File: config.mk
export PLATFORM = asap7
export DESIGN_NAME = writeback_unit
export DESIGN_NICKNAME = d
export VERILOG_FILES = /design/src/rtl/simple_pkg.sv /design/src/rtl/writeback_unit_reg_file.sv /design/src/rtl/writeback_unit.sv
export SDC_FILE = /design/constraint.sdc
export NUM_CORES = 1
export LEC_CHECK = 0
export BUFFER_PORTS_ARGS = -buffer_cell BUFx2_ASAP7_75t_R
export CAP_MARGIN = 20
export CORE_MARGIN = 2
export CORE_UTILIZATION = 40
export CORNER = TC
export DETAILED_ROUTE_END_ITERATION = 8
export SYNTH_ARGS = -nofsm -noshare
export SYNTH_HDL_FRONTEND = slang
export SYNTH_SLANG_ARGS = --single-unit
File: constraint.sdc
# times in ps, capacitances in fF
create_clock -name clk -period 470 [get_ports clk]
set_clock_uncertainty 10 [all_clocks]
set_input_delay 0 -clock clk [delete_from_list [all_inputs] [get_ports clk]]
set_output_delay 0 -clock clk [all_outputs]
set_load 2 [all_outputs]
File: src/rtl/simple_pkg.sv
// rtl/simple_pkg.sv - shared widths, condition codes, flag indices and branch-condition helper
package simple_pkg;

  localparam int W      = 16;
  localparam int NREG   = 8;
  localparam int REG_AW = $clog2(NREG);

  localparam int FLAG_S = 3;
  localparam int FLAG_Z = 2;
  localparam int FLAG_C = 1;
  localparam int FLAG_V = 0;

  typedef enum logic [2:0] {
    COND_BE  = 3'b000,
    COND_BLT = 3'b001,
    COND_BLE = 3'b010,
    COND_BNE = 3'b011,
    COND_B   = 3'b100
  } cond_e;

  // Codes 101-111 are reserved and never take the branch.
  function automatic logic cond_true(input logic [3:0] flags, input logic [2:0] cond);
    logic w_lt;
    w_lt = flags[FLAG_S] ^ flags[FLAG_V];
    case (cond)
      COND_BE:  cond_true = flags[FLAG_Z];
      COND_BLT: cond_true = w_lt;
      COND_BLE: cond_true = flags[FLAG_Z] | w_lt;
      COND_BNE: cond_true = ~flags[FLAG_Z];
      COND_B:   cond_true = 1'b1;
      default:  cond_true = 1'b0;
    endcase
  endfunction

endpackage

File: src/rtl/writeback_unit_reg_file.sv
// rtl/writeback_unit_reg_file.sv - general register storage, one synchronous write, two combinational reads
module reg_file #(
  parameter int DW = 16,
  parameter int NR = 8,
  parameter int AW = $clog2(NR)
) (
  input  logic          clk,
  input  logic          rst,
  input  logic          i_we,
  input  logic [AW-1:0] i_waddr,
  input  logic [DW-1:0] i_wdata,
  input  logic [AW-1:0] i_raddr_a,
  input  logic [AW-1:0] i_raddr_b,
  output logic [DW-1:0] o_rdata_a,
  output logic [DW-1:0] o_rdata_b
);

  logic [DW-1:0] r_mem [NR];

  always_ff @(posedge clk) begin
    if (rst) begin
      for (int i = 0; i < NR; i++) r_mem[i] <= '0;
    end else if (i_we) begin
      r_mem[i_waddr] <= i_wdata;
    end
  end

  assign o_rdata_a = r_mem[i_raddr_a];
  assign o_rdata_b = r_mem[i_raddr_b];

endmodule

File: src/rtl/writeback_unit.sv
// rtl/writeback_unit.sv - commit stage: register writeback, flag register, branch resolution, retire count
// Optional WB_BYPASS_EN: forwards the committing alu_res onto a matching read port in the same cycle.
module writeback_unit
  import simple_pkg::*;
(
  input  logic              clk,
  input  logic              rst,
  input  logic              in_valid,
  output logic              in_ready,
  input  logic              stall,
  input  logic [REG_AW-1:0] rd_addr,
  input  logic              wr_en,
  input  logic [W-1:0]      alu_res,
  input  logic [3:0]        alu_szcv,
  input  logic              set_flags,
  input  logic              is_branch,
  input  logic [2:0]        br_cond,
  input  logic [W-1:0]      br_target,
  input  logic [REG_AW-1:0] ra_addr,
  input  logic [REG_AW-1:0] rb_addr,
  output logic [W-1:0]      ra_data,
  output logic [W-1:0]      rb_data,
  output logic [3:0]        szcv_q,
  output logic              br_taken,
  output logic [W-1:0]      br_pc,
  output logic [15:0]       retire_cnt
);

  logic          w_commit;
  logic          w_taken;
  logic [W-1:0]  w_ra_rf;
  logic [W-1:0]  w_rb_rf;
  logic [3:0]    r_szcv;
  logic          r_br_taken;
  logic [W-1:0]  r_br_pc;
  logic [15:0]   r_retire_cnt;

  assign in_ready = ~stall;
  assign w_commit = in_valid & ~stall;
  // Branch sees the flags as they stood before this commit's own flag update.
  assign w_taken  = w_commit & is_branch & cond_true(r_szcv, br_cond);

  reg_file #(.DW(W), .NR(NREG), .AW(REG_AW)) u_reg_file (
    .clk       (clk),
    .rst       (rst),
    .i_we      (w_commit & wr_en),
    .i_waddr   (rd_addr),
    .i_wdata   (alu_res),
    .i_raddr_a (ra_addr),
    .i_raddr_b (rb_addr),
    .o_rdata_a (w_ra_rf),
    .o_rdata_b (w_rb_rf)
  );

  always_ff @(posedge clk) begin
    if (rst) begin
      r_szcv       <= '0;
      r_br_taken   <= 1'b0;
      r_br_pc      <= '0;
      r_retire_cnt <= '0;
    end else begin
      r_br_taken <= w_taken;
      if (w_taken) r_br_pc <= br_target;
      if (w_commit) begin
        if (set_flags) r_szcv <= alu_szcv;
        r_retire_cnt <= r_retire_cnt + 16'd1;
      end
    end
  end

`ifdef WB_BYPASS_EN
  assign ra_data = (w_commit && wr_en && (rd_addr == ra_addr)) ? alu_res : w_ra_rf;
  assign rb_data = (w_commit && wr_en && (rd_addr == rb_addr)) ? alu_res : w_rb_rf;
`else
  assign ra_data = w_ra_rf;
  assign rb_data = w_rb_rf;
`endif

  assign szcv_q     = r_szcv;
  assign br_taken   = r_br_taken;
  assign br_pc      = r_br_pc;
  assign retire_cnt = r_retire_cnt;

endmodule

File: asap7_excerpts/config.mk
# Excerpt of asap7/config.mk
# A value set with ?= is a default, which the design's own settings replace.
export DONT_USE_CELLS          = *x1p*_ASAP7* *xp*_ASAP7*
export DONT_USE_CELLS          += SDF* ICG*
export PLACE_DENSITY ?= 0.60
export MIN_ROUTING_LAYER       ?= M2
export MIN_CLK_ROUTING_LAYER   ?= M4
export MAX_ROUTING_LAYER       ?= M7
File: asap7_excerpts/tech.lef
# Excerpt of asap7/lef/asap7_tech_1x_201209.lef
LAYER M1
  TYPE ROUTING ;
  DIRECTION VERTICAL ;
  PITCH 0.036 ;
  WIDTH 0.018 ;
END M1
LAYER M2
  TYPE ROUTING ;
  DIRECTION HORIZONTAL ;
  WIDTH 0.018 ;
  PITCH 0.045 0.036 ;
END M2
LAYER M3
  TYPE ROUTING ;
  DIRECTION VERTICAL ;
  PITCH 0.036 ;
  WIDTH 0.018 ;
END M3
LAYER M4
  TYPE ROUTING ;
  DIRECTION HORIZONTAL ;
  PITCH 0.048 ;
  WIDTH 0.024 ;
END M4
LAYER M5
  TYPE ROUTING ;
  DIRECTION VERTICAL ;
  PITCH 0.048 ;
  WIDTH 0.024 ;
END M5
LAYER M6
  TYPE ROUTING ;
  DIRECTION HORIZONTAL ;
  PITCH 0.064 ;
  WIDTH 0.032 ;
END M6
LAYER M7
  TYPE ROUTING ;
  DIRECTION VERTICAL ;
  PITCH 0.064 ;
  WIDTH 0.032 ;
  TYPE ROUTING ;
  DIRECTION VERTICAL ;
END M7
# Excerpt of asap7/lef/asap7sc7p5t_28_R_1x_220121a.lef
SITE asap7sc7p5t
  CLASS CORE ;
  SIZE 0.054 BY 0.270 ;
END asap7sc7p5t
File: asap7_excerpts/setRC.tcl
# Excerpt of asap7/setRC.tcl
# Resistance in kohm and capacitance in fF, per um of wire. Final timing uses extracted values instead.
set_layer_rc -layer M2 -resistance 4.62311E-02 -capacitance 1.84542E-01
set_layer_rc -layer M3 -resistance 3.63251E-02 -capacitance 1.53955E-01
set_layer_rc -layer M4 -resistance 2.03083E-02 -capacitance 1.89434E-01
set_layer_rc -layer M5 -resistance 1.93005E-02 -capacitance 1.71593E-01
set_layer_rc -layer M6 -resistance 1.18619E-02 -capacitance 1.76146E-01
set_layer_rc -layer M7 -resistance 1.25311E-02 -capacitance 1.47030E-01
set_wire_rc -signal -resistance 3.23151E-02 -capacitance 1.73323E-01
set_wire_rc -clock -resistance 5.13971E-02 -capacitance 1.44549E-01
File: asap7_excerpts/cells.lib
/* An excerpt, not the whole library; the values are those that the flow read. It holds, for a
   selection of cell families, the type with the most total area after synthesis of run 1. It also
   covers part of the worst setup path after layout of run 1. Some of that path's arcs have their
   delay table, with only the index points near the path's slews and loads. Where several tables fit
   an arc's edges, the slowest sets its delay; tables that set no delay on this path are left out.
   All files have the units and conditions of the first. Everything else is left out. */
/* asap7/lib/NLDM/asap7sc7p5t_AO_RVT_TT_nldm_211120.lib.gz */
library (asap7sc7p5t_AO_RVT_TT_nldm_211120) {
  delay_model : table_lookup;
  capacitive_load_unit (1,ff);
  leakage_power_unit : "1pW";
  time_unit : "1ps";
  voltage_unit : "1V";
  nom_temperature : 25;
  nom_voltage : 0.7;
  operating_conditions (PVT_0P7V_25C) {
    process : 1;
    temperature : 25;
    voltage : 0.7;
  }
  lu_table_template (delay_template_7x7_x1) {
    variable_1 : input_net_transition;
    variable_2 : total_output_net_capacitance;
  }
  cell (AO211x2_ASAP7_75t_R) {
    area : 0.23328;
    pin (Y) {
      direction : output;
      function : "(A1 * A2) + (B) + (C)";
      max_capacitance : 92.16;
      timing () {
        related_pin : "B";
        timing_sense : positive_unate;
        timing_type : combinational;
        when : "(A1 * !A2 * !C)";
        cell_fall (delay_template_7x7_x1) {
          index_1 ("5, 10, 20");
          index_2 ("11.52, 23.04, 46.08");
          values ( \
            "42.9282, 61.9495, 99.4853", \
            "44.2243, 63.2577, 100.794", \
            "46.7245, 65.7592, 103.3" \
          );
        }
      }
    }
    pin (A1) {
      direction : input;
      capacitance : 0.904652;
    }
    pin (A2) {
      direction : input;
      capacitance : 0.85239;
    }
    pin (B) {
      direction : input;
      capacitance : 0.820134;
    }
    pin (C) {
      direction : input;
      capacitance : 0.859869;
    }
  }
}
/* asap7/lib/NLDM/asap7sc7p5t_INVBUF_RVT_TT_nldm_220122.lib.gz */
library (asap7sc7p5t_INVBUF_RVT_TT_nldm_211120) {
  lu_table_template (delay_template_7x7_x1) {
    variable_1 : input_net_transition;
    variable_2 : total_output_net_capacitance;
  }
  cell (BUFx2_ASAP7_75t_R) {
    area : 0.0729;
    pin (Y) {
      direction : output;
      function : "A";
      max_capacitance : 92.16;
      timing () {
        related_pin : "A";
        timing_sense : positive_unate;
        timing_type : combinational;
        cell_rise (delay_template_7x7_x1) {
          index_1 ("10, 20, 40");
          index_2 ("1.44, 2.88");
          values ( \
            "18.9382, 22.2233", \
            "22.2077, 25.515", \
            "27.6291, 31.04" \
          );
        }
      }
    }
    pin (A) {
      direction : input;
      capacitance : 0.534279;
    }
  }
}
/* asap7/lib/NLDM/asap7sc7p5t_OA_RVT_TT_nldm_211120.lib.gz */
library (asap7sc7p5t_OA_RVT_TT_nldm_211120) {
  lu_table_template (delay_template_7x7_x1) {
    variable_1 : input_net_transition;
    variable_2 : total_output_net_capacitance;
  }
  cell (OA211x2_ASAP7_75t_R) {
    area : 0.11664;
    leakage_power () {
      value : 158.446;
    }
    pin (Y) {
      direction : output;
      function : "(A1 * B * C) + (A2 * B * C)";
      max_capacitance : 92.16;
      timing () {
        related_pin : "A2";
        timing_sense : positive_unate;
        timing_type : combinational;
        cell_rise (delay_template_7x7_x1) {
          index_1 ("40, 80, 160");
          index_2 ("1.44, 2.88");
          values ( \
            "35.6082, 39.7212", \
            "43.3734, 47.622", \
            "53.8112, 58.2052" \
          );
        }
      }
    }
    pin (A1) {
      direction : input;
      capacitance : 0.488092;
    }
    pin (A2) {
      direction : input;
      capacitance : 0.516908;
    }
    pin (B) {
      direction : input;
      capacitance : 0.393812;
    }
    pin (C) {
      direction : input;
      capacitance : 0.404454;
    }
  }
}
/* asap7/lib/NLDM/asap7sc7p5t_SEQ_RVT_TT_nldm_220123.lib */
library (asap7sc7p5t_SEQ_RVT_TT_nldm_220123) {
  lu_table_template (delay_template_7x7) {
    variable_1 : input_net_transition;
    variable_2 : total_output_net_capacitance;
  }
  cell (DFFHQNx1_ASAP7_75t_R) {
    area : 0.2916;
    leakage_power () {
      value : 229.737;
    }
    pin (QN) {
      direction : output;
      function : "IQN";
      max_capacitance : 46.08;
      timing () {
        related_pin : "CLK";
        timing_sense : non_unate;
        timing_type : rising_edge;
        cell_rise (delay_template_7x7) {
          index_1 ("10, 20");
          index_2 ("1.44, 2.88, 5.76");
          values ( \
            "53.4897, 61.4278, 74.7336", \
            "56.7494, 64.6866, 77.9935" \
          );
        }
      }
    }
    pin (CLK) {
      direction : input;
      capacitance : 0.474736;
    }
    pin (D) {
      direction : input;
      capacitance : 0.558822;
    }
    ff (IQN,IQNN) {
      clocked_on : "CLK";
      next_state : "!D";
    }
  }
}
/* asap7/lib/NLDM/asap7sc7p5t_SIMPLE_RVT_TT_nldm_211120.lib.gz */
library (asap7sc7p5t_SIMPLE_RVT_TT_nldm_211120) {
  lu_table_template (delay_template_7x7_x1) {
    variable_1 : input_net_transition;
    variable_2 : total_output_net_capacitance;
  }
  cell (NAND2x1_ASAP7_75t_R) {
    area : 0.08748;
    leakage_power () {
      value : 91.2355;
    }
    pin (Y) {
      direction : output;
      function : "(!A) + (!B)";
      max_capacitance : 46.08;
    }
    pin (A) {
      direction : input;
      capacitance : 0.990183;
    }
    pin (B) {
      direction : input;
      capacitance : 0.990331;
    }
  }
  cell (XNOR2x2_ASAP7_75t_R) {
    area : 0.16038;
    pin (Y) {
      direction : output;
      function : "(A * B) + (!A * !B)";
      max_capacitance : 92.16;
      timing () {
        related_pin : "B";
        timing_sense : negative_unate;
        timing_type : combinational;
        when : "!A";
        cell_fall (delay_template_7x7_x1) {
          index_1 ("40, 80, 160");
          index_2 ("1.44, 2.88");
          values ( \
            "42.1618, 45.8018", \
            "47.7911, 51.4048", \
            "55.7011, 59.3283" \
          );
        }
      }
    }
    pin (A) {
      direction : input;
      capacitance : 0.972655;
    }
    pin (B) {
      direction : input;
      capacitance : 0.940348;
    }
  }
}
# Word-level counts from Yosys, hierarchy flattened
# Memory sizes are Yosys's and may differ from the RTL's.
# Index checks and enable logic that the tools add are counted.
[op_classes] addsub=1 eq_ne=4 muxes=9 n_bitwise=8 reduce_logical=3
[ops] op="adder 16 x 1 -> 16 bit, second input constant" n=1
[ops] op="2-to-1 mux 16 bit" n=1
[ops] op="OR reduction 16 bit" n=1
[ops] op="equality test 3 x 2 -> 1 bit, second input constant" n=2
[ops] op="2-to-1 mux 1 bit" n=6
[ops] op="one-hot mux 1 bit (5 select lines)" n=1
[ops] op="AND 1 bit" n=4
[ops] op="equality test 3 x 1 -> 1 bit, second input constant" n=1
[ops] op="equality test 3 bit, second input constant" n=1
[ops] op="zero test 3 bit" n=1
[ops] op="2-to-1 mux 3 bit" n=1
[ops] op="NOT 1 bit" n=2
[ops] op="AND reduction 2 bit" n=1
[ops] op="bitwise OR 1 bit" n=1
[ops] op="XOR 1 bit" n=1
[totals] ff_bits=37 ramBits=128 in_bits=55 out_inout_bits=70 n_memories=1
[memory_table] name="u_reg_file.r_mem" depth=8 word_bits=16 rd=2 rd_clocked_by_memory_dff=0 write_ports=8 line_no="writeback_unit_reg_file.sv:18" text="logic [DW-1:0] r_mem [NR];"

# Longest topological paths before layout
# Gate-level depths: netlist of run 1.
[logic_depth] word_depth=8 ltp_mapped=7 ltp_nobuf=4

# Hierarchy
# Synthesis of run 1 repeated with hierarchy kept, for this count alone.
[hier_totals] cells_unflattened=1041 area_unflattened_um2=136.294
[modules_own_cells] module="reg_file" instances=1 cells_per_inst=842 area_per_inst_um2=108.388
[modules_own_cells] module="writeback_unit" instances=1 cells_per_inst=199 area_per_inst_um2=27.906

# Worst setup path before layout of run 1
# No wires, ideal clock.
[synth_timing] path_kind="reg2reg" startpoint="reg r_szcv[2] (netlist: szcv_q[2])" endpoint="reg r_br_pc[10] (netlist: br_pc[10])" setup_ps=20.1 arrival_ps=237.2 required_ps=439.9 path_slack_ps=202.7 path_stages_with_launch=6 synth_period_minus_slack_ps=267.3 cell_sequence="DFFHQNx1 -> INVx4 -> AOI211x1 -> AOI21x1 -> BUFx6f -> OA211x2"
[synth_between] elab_chain_len=3 elab_cells_between_ends=4
[synth_lines] item="start, declared" line_no="writeback_unit.sv:33" text="logic [3:0] r_szcv;"
[synth_lines] item="start signal, assigned" line_no="writeback_unit.sv:65" text="if (set_flags) r_szcv <= alu_szcv;"
[synth_lines] item="bitwise OR 1 bit / NOT 1 bit (equally long branches)" line_no="simple_pkg.sv:28, simple_pkg.sv:29"
[synth_lines] item="one-hot mux 1 bit (5 select lines) (*)" line_no="simple_pkg.sv:25" text="case (cond)"
[synth_lines] item="AND 1 bit (*)" line_no="writeback_unit.sv:41" text="assign w_taken = w_commit & is_branch & cond_true(r_szcv, br_cond);"
[synth_lines] item="end signal, assigned" line_no="writeback_unit.sv:63" text="if (w_taken) r_br_pc <= br_target;"
[synth_lines] item="end, declared" line_no="writeback_unit.sv:35" text="logic [W-1:0] r_br_pc;"
# Every way passes the cells marked *; elsewhere a longest branch is shown, timed or not.
# A chain may end at the register's enable or synchronous reset.

# Worst setup path in the final report of run 1
[layout_timing] startpoint="reg r_szcv[0] (netlist: szcv_q[0])" endpoint="reg r_br_pc[15] (netlist: br_pc[15])"
[layout_between] elab_chain_len=4
[layout_lines] item="XOR 1 bit (*)" line_no="simple_pkg.sv:24" text="w_lt = flags[FLAG_S] ^ flags[FLAG_V];"
[layout_lines] item="bitwise OR 1 bit" line_no="simple_pkg.sv:28" text="COND_BLE: cond_true = flags[FLAG_Z] | w_lt;"
[layout_lines] item="one-hot mux 1 bit (5 select lines) (*)" line_no="simple_pkg.sv:25"
[layout_lines] item="AND 1 bit (*)" line_no="writeback_unit.sv:41"
# Marks and branches as above.

# Use of the excerpt's cells after synthesis of run 1
[synth_cells_by_type] cell="DFFHQNx1" n=165 total_area_um2=48.114
[synth_cells_by_type] cell="OA211x2" n=116 total_area_um2=13.530
[synth_cells_by_type] cell="NAND2x1" n=105 total_area_um2=9.185
[synth_cells_by_type] cell="BUFx2" n=72 total_area_um2=5.249
[synth_cells_by_type] cell="AO211x2" n=17 total_area_um2=3.966
[synth_cells_by_type] cell="XNOR2x2" n=5 total_area_um2=0.802
[synth_cells_by_type] cell="other types (28)" n=710 total_area_um2=67.360
[synth_cells_by_type] cell="all cells" n=1190 total_area_um2=148.206

# Slew, load and delay along the final worst setup path of run 1
# Loads are pin plus wire capacitance. Wire resistance can move a delay away from a plain table lookup.
[layout_launch] path_kind="reg2reg" launch_clock_arrival_ps=86.3
[layout_path_arcs] cell="DFFHQNx1" pins="CLK->QN" edge_in_out="rise->rise" wire_delay_in_ps=0.0 in_slew_ps=15.7 fanout=3 load_fF=3.47 cell_delay_ps=65.8 out_arrival_ps=152.0
[layout_path_arcs] cell="XNOR2x2" pins="B->Y" edge_in_out="rise->fall" wire_delay_in_ps=0.5 in_slew_ps=43.1 fanout=1 load_fF=0.93 cell_delay_ps=41.3 out_arrival_ps=193.9
[layout_path_arcs] cell="AO211x2" pins="B->Y" edge_in_out="fall->fall" wire_delay_in_ps=0.1 in_slew_ps=10.3 fanout=17 load_fF=19.73 cell_delay_ps=55.0 out_arrival_ps=248.9
[layout_path_arcs] cell="AOI21x1" pins="A1->Y" edge_in_out="fall->rise" wire_delay_in_ps=4.2 in_slew_ps=79.4 fanout=17 load_fF=12.25 cell_delay_ps=73.0 out_arrival_ps=326.1
[layout_path_arcs] cell="OA211x2" pins="A2->Y" edge_in_out="rise->rise" wire_delay_in_ps=4.1 in_slew_ps=134.7 fanout=1 load_fF=0.70 cell_delay_ps=48.3 out_arrival_ps=378.4
[layout_path_arcs] cell="BUFx2" pins="A->Y" edge_in_out="rise->rise" wire_delay_in_ps=0.1 in_slew_ps=14.5 fanout=1 load_fF=0.74 cell_delay_ps=18.8 out_arrival_ps=397.2
[layout_path_end] arrival_ps=397.3 required_ps=533.4 path_slack_ps=136.1

==> results.py, run 1 <==
metrics = {
    "outcome": {
        "outcome": "finished, final reports clean",
    },
    "yosys": {
        "avgSynthCellArea_sq_um": 0.125,
        "yosysSeqAreaShare_pct": 32.5,
        "yosysWarnings": 1,
        "netlist_area_sq_um": 148,
        "synth-seq-cells": 165,
        "netlist_instances": 1190,
        "ys_types": 34,
        "syn_nets": 1245,
    },
    "worst_hold_path": {
        "hold_path.class": "in2reg",
        "hold_start": "alu_res[5]",
    },
    "final_layout": {
        "syn2layout_area_growth_pct": 16.1,
        "drive_gt1_share_pct": 47.1,
        "num_antenna_cells": 0,
        "stdcell_count": 1575,
        "fin_nets": 1477,
        "final_core_util_pct": 47.5,
        "n_fill_cell": 1830,
    },
    "cts": {
        "cts_buffers": 17,
        "cts_tree": "done",
        "clock_latency_ps": 87,
        "clockRootBuffer": "BUFx4",
        "ctsResizeCount": 0,
        "clkTransAtPathRegs_ps": 18,
        "cts_buffer_depth": 2,
        "holdBufCountCts": 181,
        "htree_levels": 4,
        "clkSinkCount": 165,
        "post-cts-setup-buffer-count": 0,
    },
    "power_and_ir_drop": {
        "power.density_cell_area_nw_per_um2": 5900,
        "leakage_nw": 166,
        "vdd_drop_max_v": 0.00231,
    },
    "timing": {
        "setup_violations": 0,
        "setup_tns_ps": 0,
        "max_freq_mhz": 2990,
        "maxSlewViolCount": 0,
        "period_share_pct": 71.0,
        "slew_headroom_pct": 9.76,
        "rsz0062_at_grt": "no",
        "hold_viol_final": 0,
        "period_minus_slack_ps": 334,
        "tightestPinTransition_ps": 289,
    },
    "worst_setup_path": {
        "crit_path_end_kind": "flop",
        "crit_path_start_kind": "flop",
        "cp_data_required_time_ps": 533,
        "cp.arrival_ps": 397,
        "worst-setup-path-type": "reg2reg",
        "crit_path_start": "szcv_q[0]",
        "reg2reg_setup_slack_ps": 136,
        "crit_fanout": 17,
        "timing.rr.start": "szcv_q[0]",
    },
    "placement": {
        "portBuffers": 124,
        "gp_congestion": 0.566,
        "place_inst": 1362,
        "dpl.hpwl_microns": 2570,
    },
    "global_routing": {
        "grt_start_max_net_pins": 82,
        "grt_first_pass_wirelength_microns": 6320,
        "track_usage_pct": 9.39,
        "first_global_vias": 10959,
        "grt_overflow": 0,
    },
    "drt": {
        "drt_first_pass_iters": 4,
        "wl_m4_microns": 496,
        "vias": 12257,
        "via_per_inst": 7.78,
        "wl_microns": 4280,
        "drt-m2-wl_microns": 1660,
        "top_layer": "M5",
        "routedWlPerCell_microns": 2.72,
        "wl_m3_microns": 2020,
        "postRouteAntennaNets": 0,
        "drt_iter0_markers": 325,
        "route.detailed.drc": 0,
    },
    "floorplan": {
        "fp.dieW_microns": 23.2,
        "fp.coreArea_sq_um": 362,
        "start_util_pct": 40.9,
        "rows": 70,
        "dieArea_sq_um": 540,
        "die_h_microns": 23.2,
        "io_pins": 125,
    },
    "job": {
        "maxCapViolCount": 0,
    },
}
## report_power, final
group          leakage [nW]  internal (mW)  switching, mW
registers              36.2          0.425        0.00483
clock network          8.94          0.251          0.169
logic                   121         0.0731         0.0921
## metal layers
layer	global-route usage (%)	up-vias
M7	0	-
M6	0	0
M5	2.03	0
M4	3.95	84
M3	18.5	733
M2	21.2	6811
M1	-	4629
## critical path, cell delays in order, from the launching register on
cell	delay (ps)
DFFHQNx1	66
XNOR2x2	41
AO211x2	55
AOI21x1	73
OA211x2	48
BUFx2	19
## stage by stage
| step | instance area, sq um | hold slack (ps) | setup slack, ps | power, mW |
|---|---|---|---|---|
| 2_1_floorplan | 148 | 0.838 | 203 | 0.551 |
| 3_3_place_gp | 153 | 25.9 | 154 | 0.586 |
| 3_5_place_dp | 153 | 26.5 | 153 | 0.586 |
| 4_1_cts | 172 | 0.0166 | 149 | 1.02 |
| 5_1_grt | 172 | 0.656 | 133 | 1.04 |
| 6_report | 172 | 2.91 | 136 | 1.02 |
## area by class of cell
type	count	area (sq um)	area share, %
flip-flops and latches	165	48.1	28.0
clock inverters	7	0.569	0.331
repair buffers	319	24.0	13.9
clock buffers	25	5.48	3.19
multi-input cells	802	84.6	49.2
inverters	117	5.21	3.03
well taps	140	4.08	2.37
## synthesized netlist by cell type, drive strengths merged
cell type | number | area (sq um)
DFFHQN | 165 | 48.1
NOR2 | 104 | 9.10
AO211 | 17 | 3.97
AND3 | 72 | 6.30
OA211 | 116 | 13.5
OR2 | 7 | 0.875
OR4 | 9 | 0.919
OA21 | 97 | 9.90
AND5 | 4 | 0.816
BUF | 106 | 10.3
OAI21 | 1 | 0.117
AO21 | 132 | 12.4
OR5 | 8 | 0.933
OAI22 | 64 | 9.33
NAND2 | 108 | 9.62
XNOR2 | 5 | 0.802
AOI211 | 1 | 0.175
AO31 | 3 | 0.700
OR3 | 39 | 3.41
AND2 | 11 | 0.962
INV | 117 | 5.21
AOI21 | 1 | 0.117
AOI221 | 3 | 0.612
## cells by family (layout without fill, tap and decap cells)
logic type / count (synthesis) / after routing / synth area share [%]
buffers and inverters: 223 / 468 / 10.4
AO/OA/AOI/OAI: 435 / 435 / 34.3
AND/OR/NAND/NOR: 362 / 362 / 22.2
XOR/XNOR: 5 / 5 / 0.541
flip-flops: 165 / 165 / 32.5
## worst paths after layout
kind / to / depth (start not counted)
worst max register to register: br_pc[15] / 5
worst min-delay path: u_reg_file.r_mem[4][5] / 6
worst max-delay path: br_pc[15] / 5
worst min register to register: retire_cnt[12] / 1
## state kept, by name, indices dropped and copies added, names as in the netlist
name	count
br_taken	1
retire_cnt	16
u_reg_file.r_mem	128
szcv_q	4
br_pc	16
## placed cells by master (no fill, tap or decap), drive strengths merged
master,Yosys,layout
AND3,72,72
NAND2,108,108
AOI221,3,3
OR3,39,39
AO21,132,132
OR4,9,9
OAI21,1,1
NOR2,104,104
INV,117,124
OR5,8,8
OAI22,64,64
XNOR2,5,5
OA21,97,97
AND2,11,11
AO211,17,17
AO31,3,3
OA211,116,116
OR2,7,7
AOI211,1,1
AOI21,1,1
DFFHQN,165,165
BUF,106,344
AND5,4,4
Power figures use the tool's default switching activity.
==> run 2: changes to the inputs <==
==> constraint.sdc (replaced) <==
# times in ps, capacitances in fF
create_clock -name clk -period 310 [get_ports clk]
set_clock_uncertainty 10 [all_clocks]
set_input_delay 0 -clock clk [delete_from_list [all_inputs] [get_ports clk]]
set_output_delay 0 -clock clk [all_outputs]
set_load 2 [all_outputs]
==> run 2 against run 1 <==
  * Wire length rose by 1.0%
  * The run now ends with negative hold slack unresolved
  * Non-clock buffer count increased by 33
  * Count of clock-buffer cells in the layout fell by 1
  * Critical endpoint is now br_pc[11]
  * Core utilization increased by 0.95 points
  * Die area did not move
  * Register-to-register slack got worse by 130 ps
  * Via count increased by 0.40%
  * Total power up 53%
  * Cell count is 2.1% higher
  * Critical path type unchanged
  * Critical path depth is 2 higher
  * Cell area is 2.0% higher
  * Maximum frequency grew 9.7%
==> results.py, run 2 (synthesis gave the netlist of run 1 again) <==
metrics = {
    "worst_hold_path": {
        "hold-path-cell-count": 5,
        "hold_path.class": "in2reg",
    },
    "floorplan": {
        "rows": 70,
        "fp.dieW_microns": 23.2,
        "io_pins": 125,
        "dieArea_sq_um": 540,
        "fp.coreArea_sq_um": 362,
        "start_util_pct": 40.9,
        "die_h_microns": 23.2,
    },
    "cts": {
        "htree_levels": 4,
        "clockRootBuffer": "BUFx4",
        "clkTransAtPathRegs_ps": 17,
        "cts_buffer_depth": 2,
        "clock_latency_ps": 89,
        "clkSinkCount": 165,
        "ctsResizeCount": 0,
        "cts_tree": "done",
        "cts_buffers": 17,
    },
    "placement": {
        "portBuffers": 124,
        "gp_congestion": 0.578,
        "dpl.hpwl_microns": 2670,
        "place_inst": 1383,
    },
    "timing": {
        "hold_viol_final": 1,
        "tightestPinTransition_ps": 314,
        "setup_violations": 0,
        "maxSlewViolCount": 0,
        "period_share_pct": 98.2,
        "setup_tns_ps": 0,
        "rsz0062_at_grt": "no",
        "slew_headroom_pct": 2.01,
        "period_minus_slack_ps": 304,
        "max_freq_mhz": 3290,
        "hold_slack_ps": -0.262,
    },
    "outcome": {
        "outcome": "complete, but fails checks",
        "violations": "negative hold slack",
    },
    "drt": {
        "via_per_inst": 7.65,
        "postRouteAntennaNets": 0,
        "routedWlPerCell_microns": 2.69,
        "vias": 12306,
        "route.detailed.drc": 0,
        "drt_iter0_markers": 340,
        "wl_microns": 4320,
        "drt_first_pass_iters": 4,
    },
    "final_layout": {
        "largest_register": "u_reg_file.r_mem",
        "syn2layout_area_growth_pct": 18.4,
        "fin_nets": 1510,
        "stdcell_count": 1608,
        "mostFrequentLayoutCells": "BUFx2, DFFHQNx1, OA211x2",
        "largest_register_ffs": 128,
        "regArea_sq_um": 48.1,
        "num_antenna_cells": 0,
        "drive_gt1_share_pct": 48.3,
        "n_fill_cell": 1875,
        "final_common_cell": "BUFx2",
        "multiInputGateArea_sq_um": 84.6,
    },
    "global_routing": {
        "grt_first_pass_wirelength_microns": 6320,
        "first_global_vias": 10920,
        "grt_start_max_net_pins": 71,
        "grt_overflow": 0,
        "track_usage_pct": 9.39,
    },
    "worst_setup_path": {
        "cp_data_required_time_ps": 383,
        "reg2reg_to": "br_pc[11]",
        "reg2regPathDepth": 7,
        "worst-setup-path-type": "reg2reg",
        "timing.rr.start": "szcv_q[3]",
        "crit_path_start": "szcv_q[3]",
        "crit_path_end_kind": "flop",
        "crit_fanout": 9,
        "crit_path_start_kind": "flop",
        "cp.arrival_ps": 377,
        "reg2reg_setup_slack_ps": 6,
        "endpoint": "br_pc[11]",
    },
    "power_and_ir_drop": {
        "vdd_drop_max_v": 0.00518,
        "p_total_mw": 1.55,
        "leakage_nw": 172,
        "power.density_cell_area_nw_per_um2": 8830,
    },
    "job": {
        "maxCapViolCount": 0,
    },
}
-- run 2: changes by cell type in the layout (fill, tap and decap cells not counted), sizes merged --
cell     delta
BUF        +32
CKINVDC     +1
-- run 2: power by group --
part / leakage (nW) / internal [mW] / switching [mW]
logic: 127 / 0.114 / 0.141
registers: 36.2 / 0.643 / 0.00729
clock network: 8.97 / 0.369 / 0.274
total: 172 / 1.13 / 0.423
-- run 2: worst min-delay path by stage --
stage,from,slack (ps),end
2_1_floorplan,alu_res[0],0.8,u_reg_file.r_mem[0][0]
3_3_place_gp,alu_szcv[3],26,szcv_q[3]
3_5_place_dp,alu_szcv[3],26,szcv_q[3]
4_1_cts,rd_addr[2],2,u_reg_file.r_mem[5][0]
5_1_grt,rst,0.8,u_reg_file.r_mem[2][1]
6_report,rst,-0.3,u_reg_file.r_mem[2][1]
-- run 2: per-layer routing --
metal,up-vias,routed length [microns],track usage [%]
M7,-,0,0
M6,0,0,0
M5,0,101,1.80
M4,74,482,3.51
M3,774,2080,18.9
M2,6763,1660,21.3
M1,4695,-,-
-- run 2: critical path, stage by stage, from the launching register on --
cell      delay, ps
DFFHQNx1         67
XNOR2x2          43
AO211x2          41
BUFx6f           32
AO211x2          26
BUFx2            19
OA211x2          36
BUFx2            20
-- run 2: area by class of cell --
class | count | area share [%]
multi-input combinational | 802 | 48.2
sequential | 165 | 27.4
timing repair buffer | 352 | 15.5
clock buffer | 24 | 2.98
inverter | 117 | 2.97
tap | 140 | 2.33
clock inverter | 8 | 0.607
-- run 2: repair_timing --
action | in CTS | in global routing
setup buffers | 0 | 1
hold buffers | 191 | 1
hold endpoints to repair | 165 | 1
endpoints found under the setup margin | 0 | 10
-- run 2: stage by stage --
| stage | hold WS [ps] | worst slack (ps) | util (%) | instance area, sq um |
|---|---|---|---|---|
| global route | 0.810 | 2.61 | 48.4 | 175 |
| floorplan | 0.838 | 42.7 | - | 148 |
| CTS | 1.89 | 12.3 | 48.4 | 175 |
| global placement | 26.0 | 33.1 | 42.8 | 155 |
| finish | -0.262 | 5.64 | 48.4 | 175 |
| detailed placement | 26.2 | 28.9 | 42.8 | 155 |
==> run 3: changes to the inputs <==
--- a/config.mk
+++ b/config.mk
@@ -5,12 +5,12 @@
 export SDC_FILE = /design/constraint.sdc
 export NUM_CORES = 1
 export LEC_CHECK = 0
-export BUFFER_PORTS_ARGS = -buffer_cell BUFx2_ASAP7_75t_R
 export CAP_MARGIN = 20
 export CORE_MARGIN = 2
 export CORE_UTILIZATION = 40
 export CORNER = TC
 export DETAILED_ROUTE_END_ITERATION = 8
+export DONT_BUFFER_PORTS = 1
 export SYNTH_ARGS = -nofsm -noshare
 export SYNTH_HDL_FRONTEND = slang
 export SYNTH_SLANG_ARGS = --single-unit
==> run 3 against run 2 <==
  * The flow now finishes without violations
  * Maximum frequency decreased by 1.3%
  * Clock power grew 9.6%
  * Sequential cell count stayed put
  * Register-to-register slack worse by 4 ps
  * Worst setup slack worse by 4.1 ps
  * Sequential share of layout area fell by 0.91 points
  * Cell area grew 3.4%
  * Core utilization increased by 1.7 points
  * Critical endpoint unchanged
  * Highest routed layer is now M6
==> results.py, run 3 (synthesis gave the netlist of run 1 again) <==
metrics = {
    "power_and_ir_drop": {
        "power.density_cell_area_nw_per_um2": 8630,
        "p_total_mw": 1.57,
        "leakage_nw": 187,
        "vdd_drop_max_v": 0.00448,
    },
    "worst_hold_path": {
        "hold_path.class": "in2reg",
    },
    "placement": {
        "gp_congestion": 0.565,
        "dpl.hpwl_microns": 2460,
        "portBuffers": 0,
        "place_inst": 1241,
    },
    "drt": {
        "wl_microns": 4460,
        "drt_first_pass_iters": 4,
        "route.detailed.drc": 0,
        "via_per_inst": 7.63,
        "drt_iter0_markers": 328,
        "postRouteAntennaNets": 0,
        "routedWlPerCell_microns": 2.64,
        "vias": 12886,
    },
    "floorplan": {
        "fp.coreArea_sq_um": 362,
        "start_util_pct": 40.9,
        "dieArea_sq_um": 540,
        "die_h_microns": 23.2,
        "rows": 70,
        "fp.dieW_microns": 23.2,
        "io_pins": 125,
    },
    "final_layout": {
        "num_antenna_cells": 0,
        "syn2layout_area_growth_pct": 22.4,
        "drive_gt1_share_pct": 51.0,
        "final_core_util_pct": 50.1,
        "final_common_cell": "BUFx2",
        "fin_nets": 1591,
        "stdcell_count": 1689,
        "mostFrequentLayoutCells": "BUFx2, DFFHQNx1, OA211x2",
        "largest_register_ffs": 128,
        "largest_register": "u_reg_file.r_mem",
    },
    "worst_setup_path": {
        "worst-setup-path-type": "reg2reg",
        "reg2reg_setup_slack_ps": 1,
        "cp.arrival_ps": 372,
        "crit_fanout": 17,
        "crit_path_start_kind": "flop",
        "crit_path_end_kind": "flop",
        "cp_data_required_time_ps": 373,
    },
    "cts": {
        "clock_latency_ps": 88,
        "cts_tree": "done",
        "clkTransAtPathRegs_ps": 17,
        "clkSinkCount": 165,
        "post-cts-setup-buffer-count": 0,
        "cts_buffer_depth": 2,
        "clockRootBuffer": "BUFx4",
        "htree_levels": 4,
        "cts_buffers": 17,
    },
    "timing": {
        "max_freq_mhz": 3240,
        "period_share_pct": 99.5,
        "period_minus_slack_ps": 309,
        "hold_slack_ps": 3.92,
        "slew_headroom_pct": 27.7,
        "maxSlewViolCount": 0,
        "tightestPinTransition_ps": 231,
        "hold_viol_final": 0,
        "setup_violations": 0,
    },
    "outcome": {
        "outcome": "finished, final reports clean",
    },
    "global_routing": {
        "grt_overflow": 0,
        "track_usage_pct": 8.91,
        "first_global_vias": 10574,
        "grt_first_pass_wirelength_microns": 5970,
        "grt_start_max_net_pins": 136,
    },
    "job": {
        "maxCapViolCount": 0,
    },
}
==> run 3: repair_timing <==
item	4_1_cts	5_1_grt
setup endpoints to repair	0	0
hold endpoints to repair	165	158
resized for setup	0	0
hold buffers	256	160
==> run 3: area by class of cell <==
type	count	area [sq um]
tap	140	4.08
fill	1817	181
sequential	165	48.1
timing repair buffer	433	32.1
multi-input combinational	802	84.6
clock inverter	6	1.27
inverter	117	5.21
clock buffer	26	6.11
==> run 3: where the power goes <==
group	total [mW]	internal [mW]	leakage [nW]	switching [mW]
Combinational	0.210	0.0975	140	0.112
Clock	0.705	0.432	10.2	0.273
Sequential	0.650	0.643	36.2	0.00745
==> run 3: critical path, cell delays in order, from the launching register on <==
cell and delay, ps:
DFFHQNx1 65, XNOR2x2 42, AO211x2 42, AOI21x1 65, OA211x2 47, BUFx2 20
==> run 3: final timing paths <==
kind | startpoint | to | cells past startpoint
worst min register to register | retire_cnt[12] | retire_cnt[12] | 1
worst min-delay path | rst | u_reg_file.r_mem[1][14] | 3
worst max register to register | szcv_q[0] | br_pc[11] | 5
worst max-delay path | szcv_q[0] | br_pc[11] | 5
==> run 3: layer usage <==
layer,vias up,share of wire (%),wire (microns),GRT usage (%)
M7,-,0,0,0
M2,7020,35,1540,19.1
M5,2,2.3,101,1.41
M3,895,49,2190,17.8
M6,0,0.11,5,0
M1,4857,-,-,-
M4,112,14,628,4.99
==> run 3: per-stage QoR <==
| stage | TNS, ps | instance area, sq um | setup slack (ps) |
|---|---|---|---|
| floorplan | 0 | 148 | 42.7 |
| global placement | 0 | 144 | 28.1 |
| detailed placement | 0 | 144 | 32.5 |
| CTS | 0 | 170 | 31.0 |
| global route | -4.03 | 181 | -2.47 |
| finish | 0 | 181 | 1.50 |
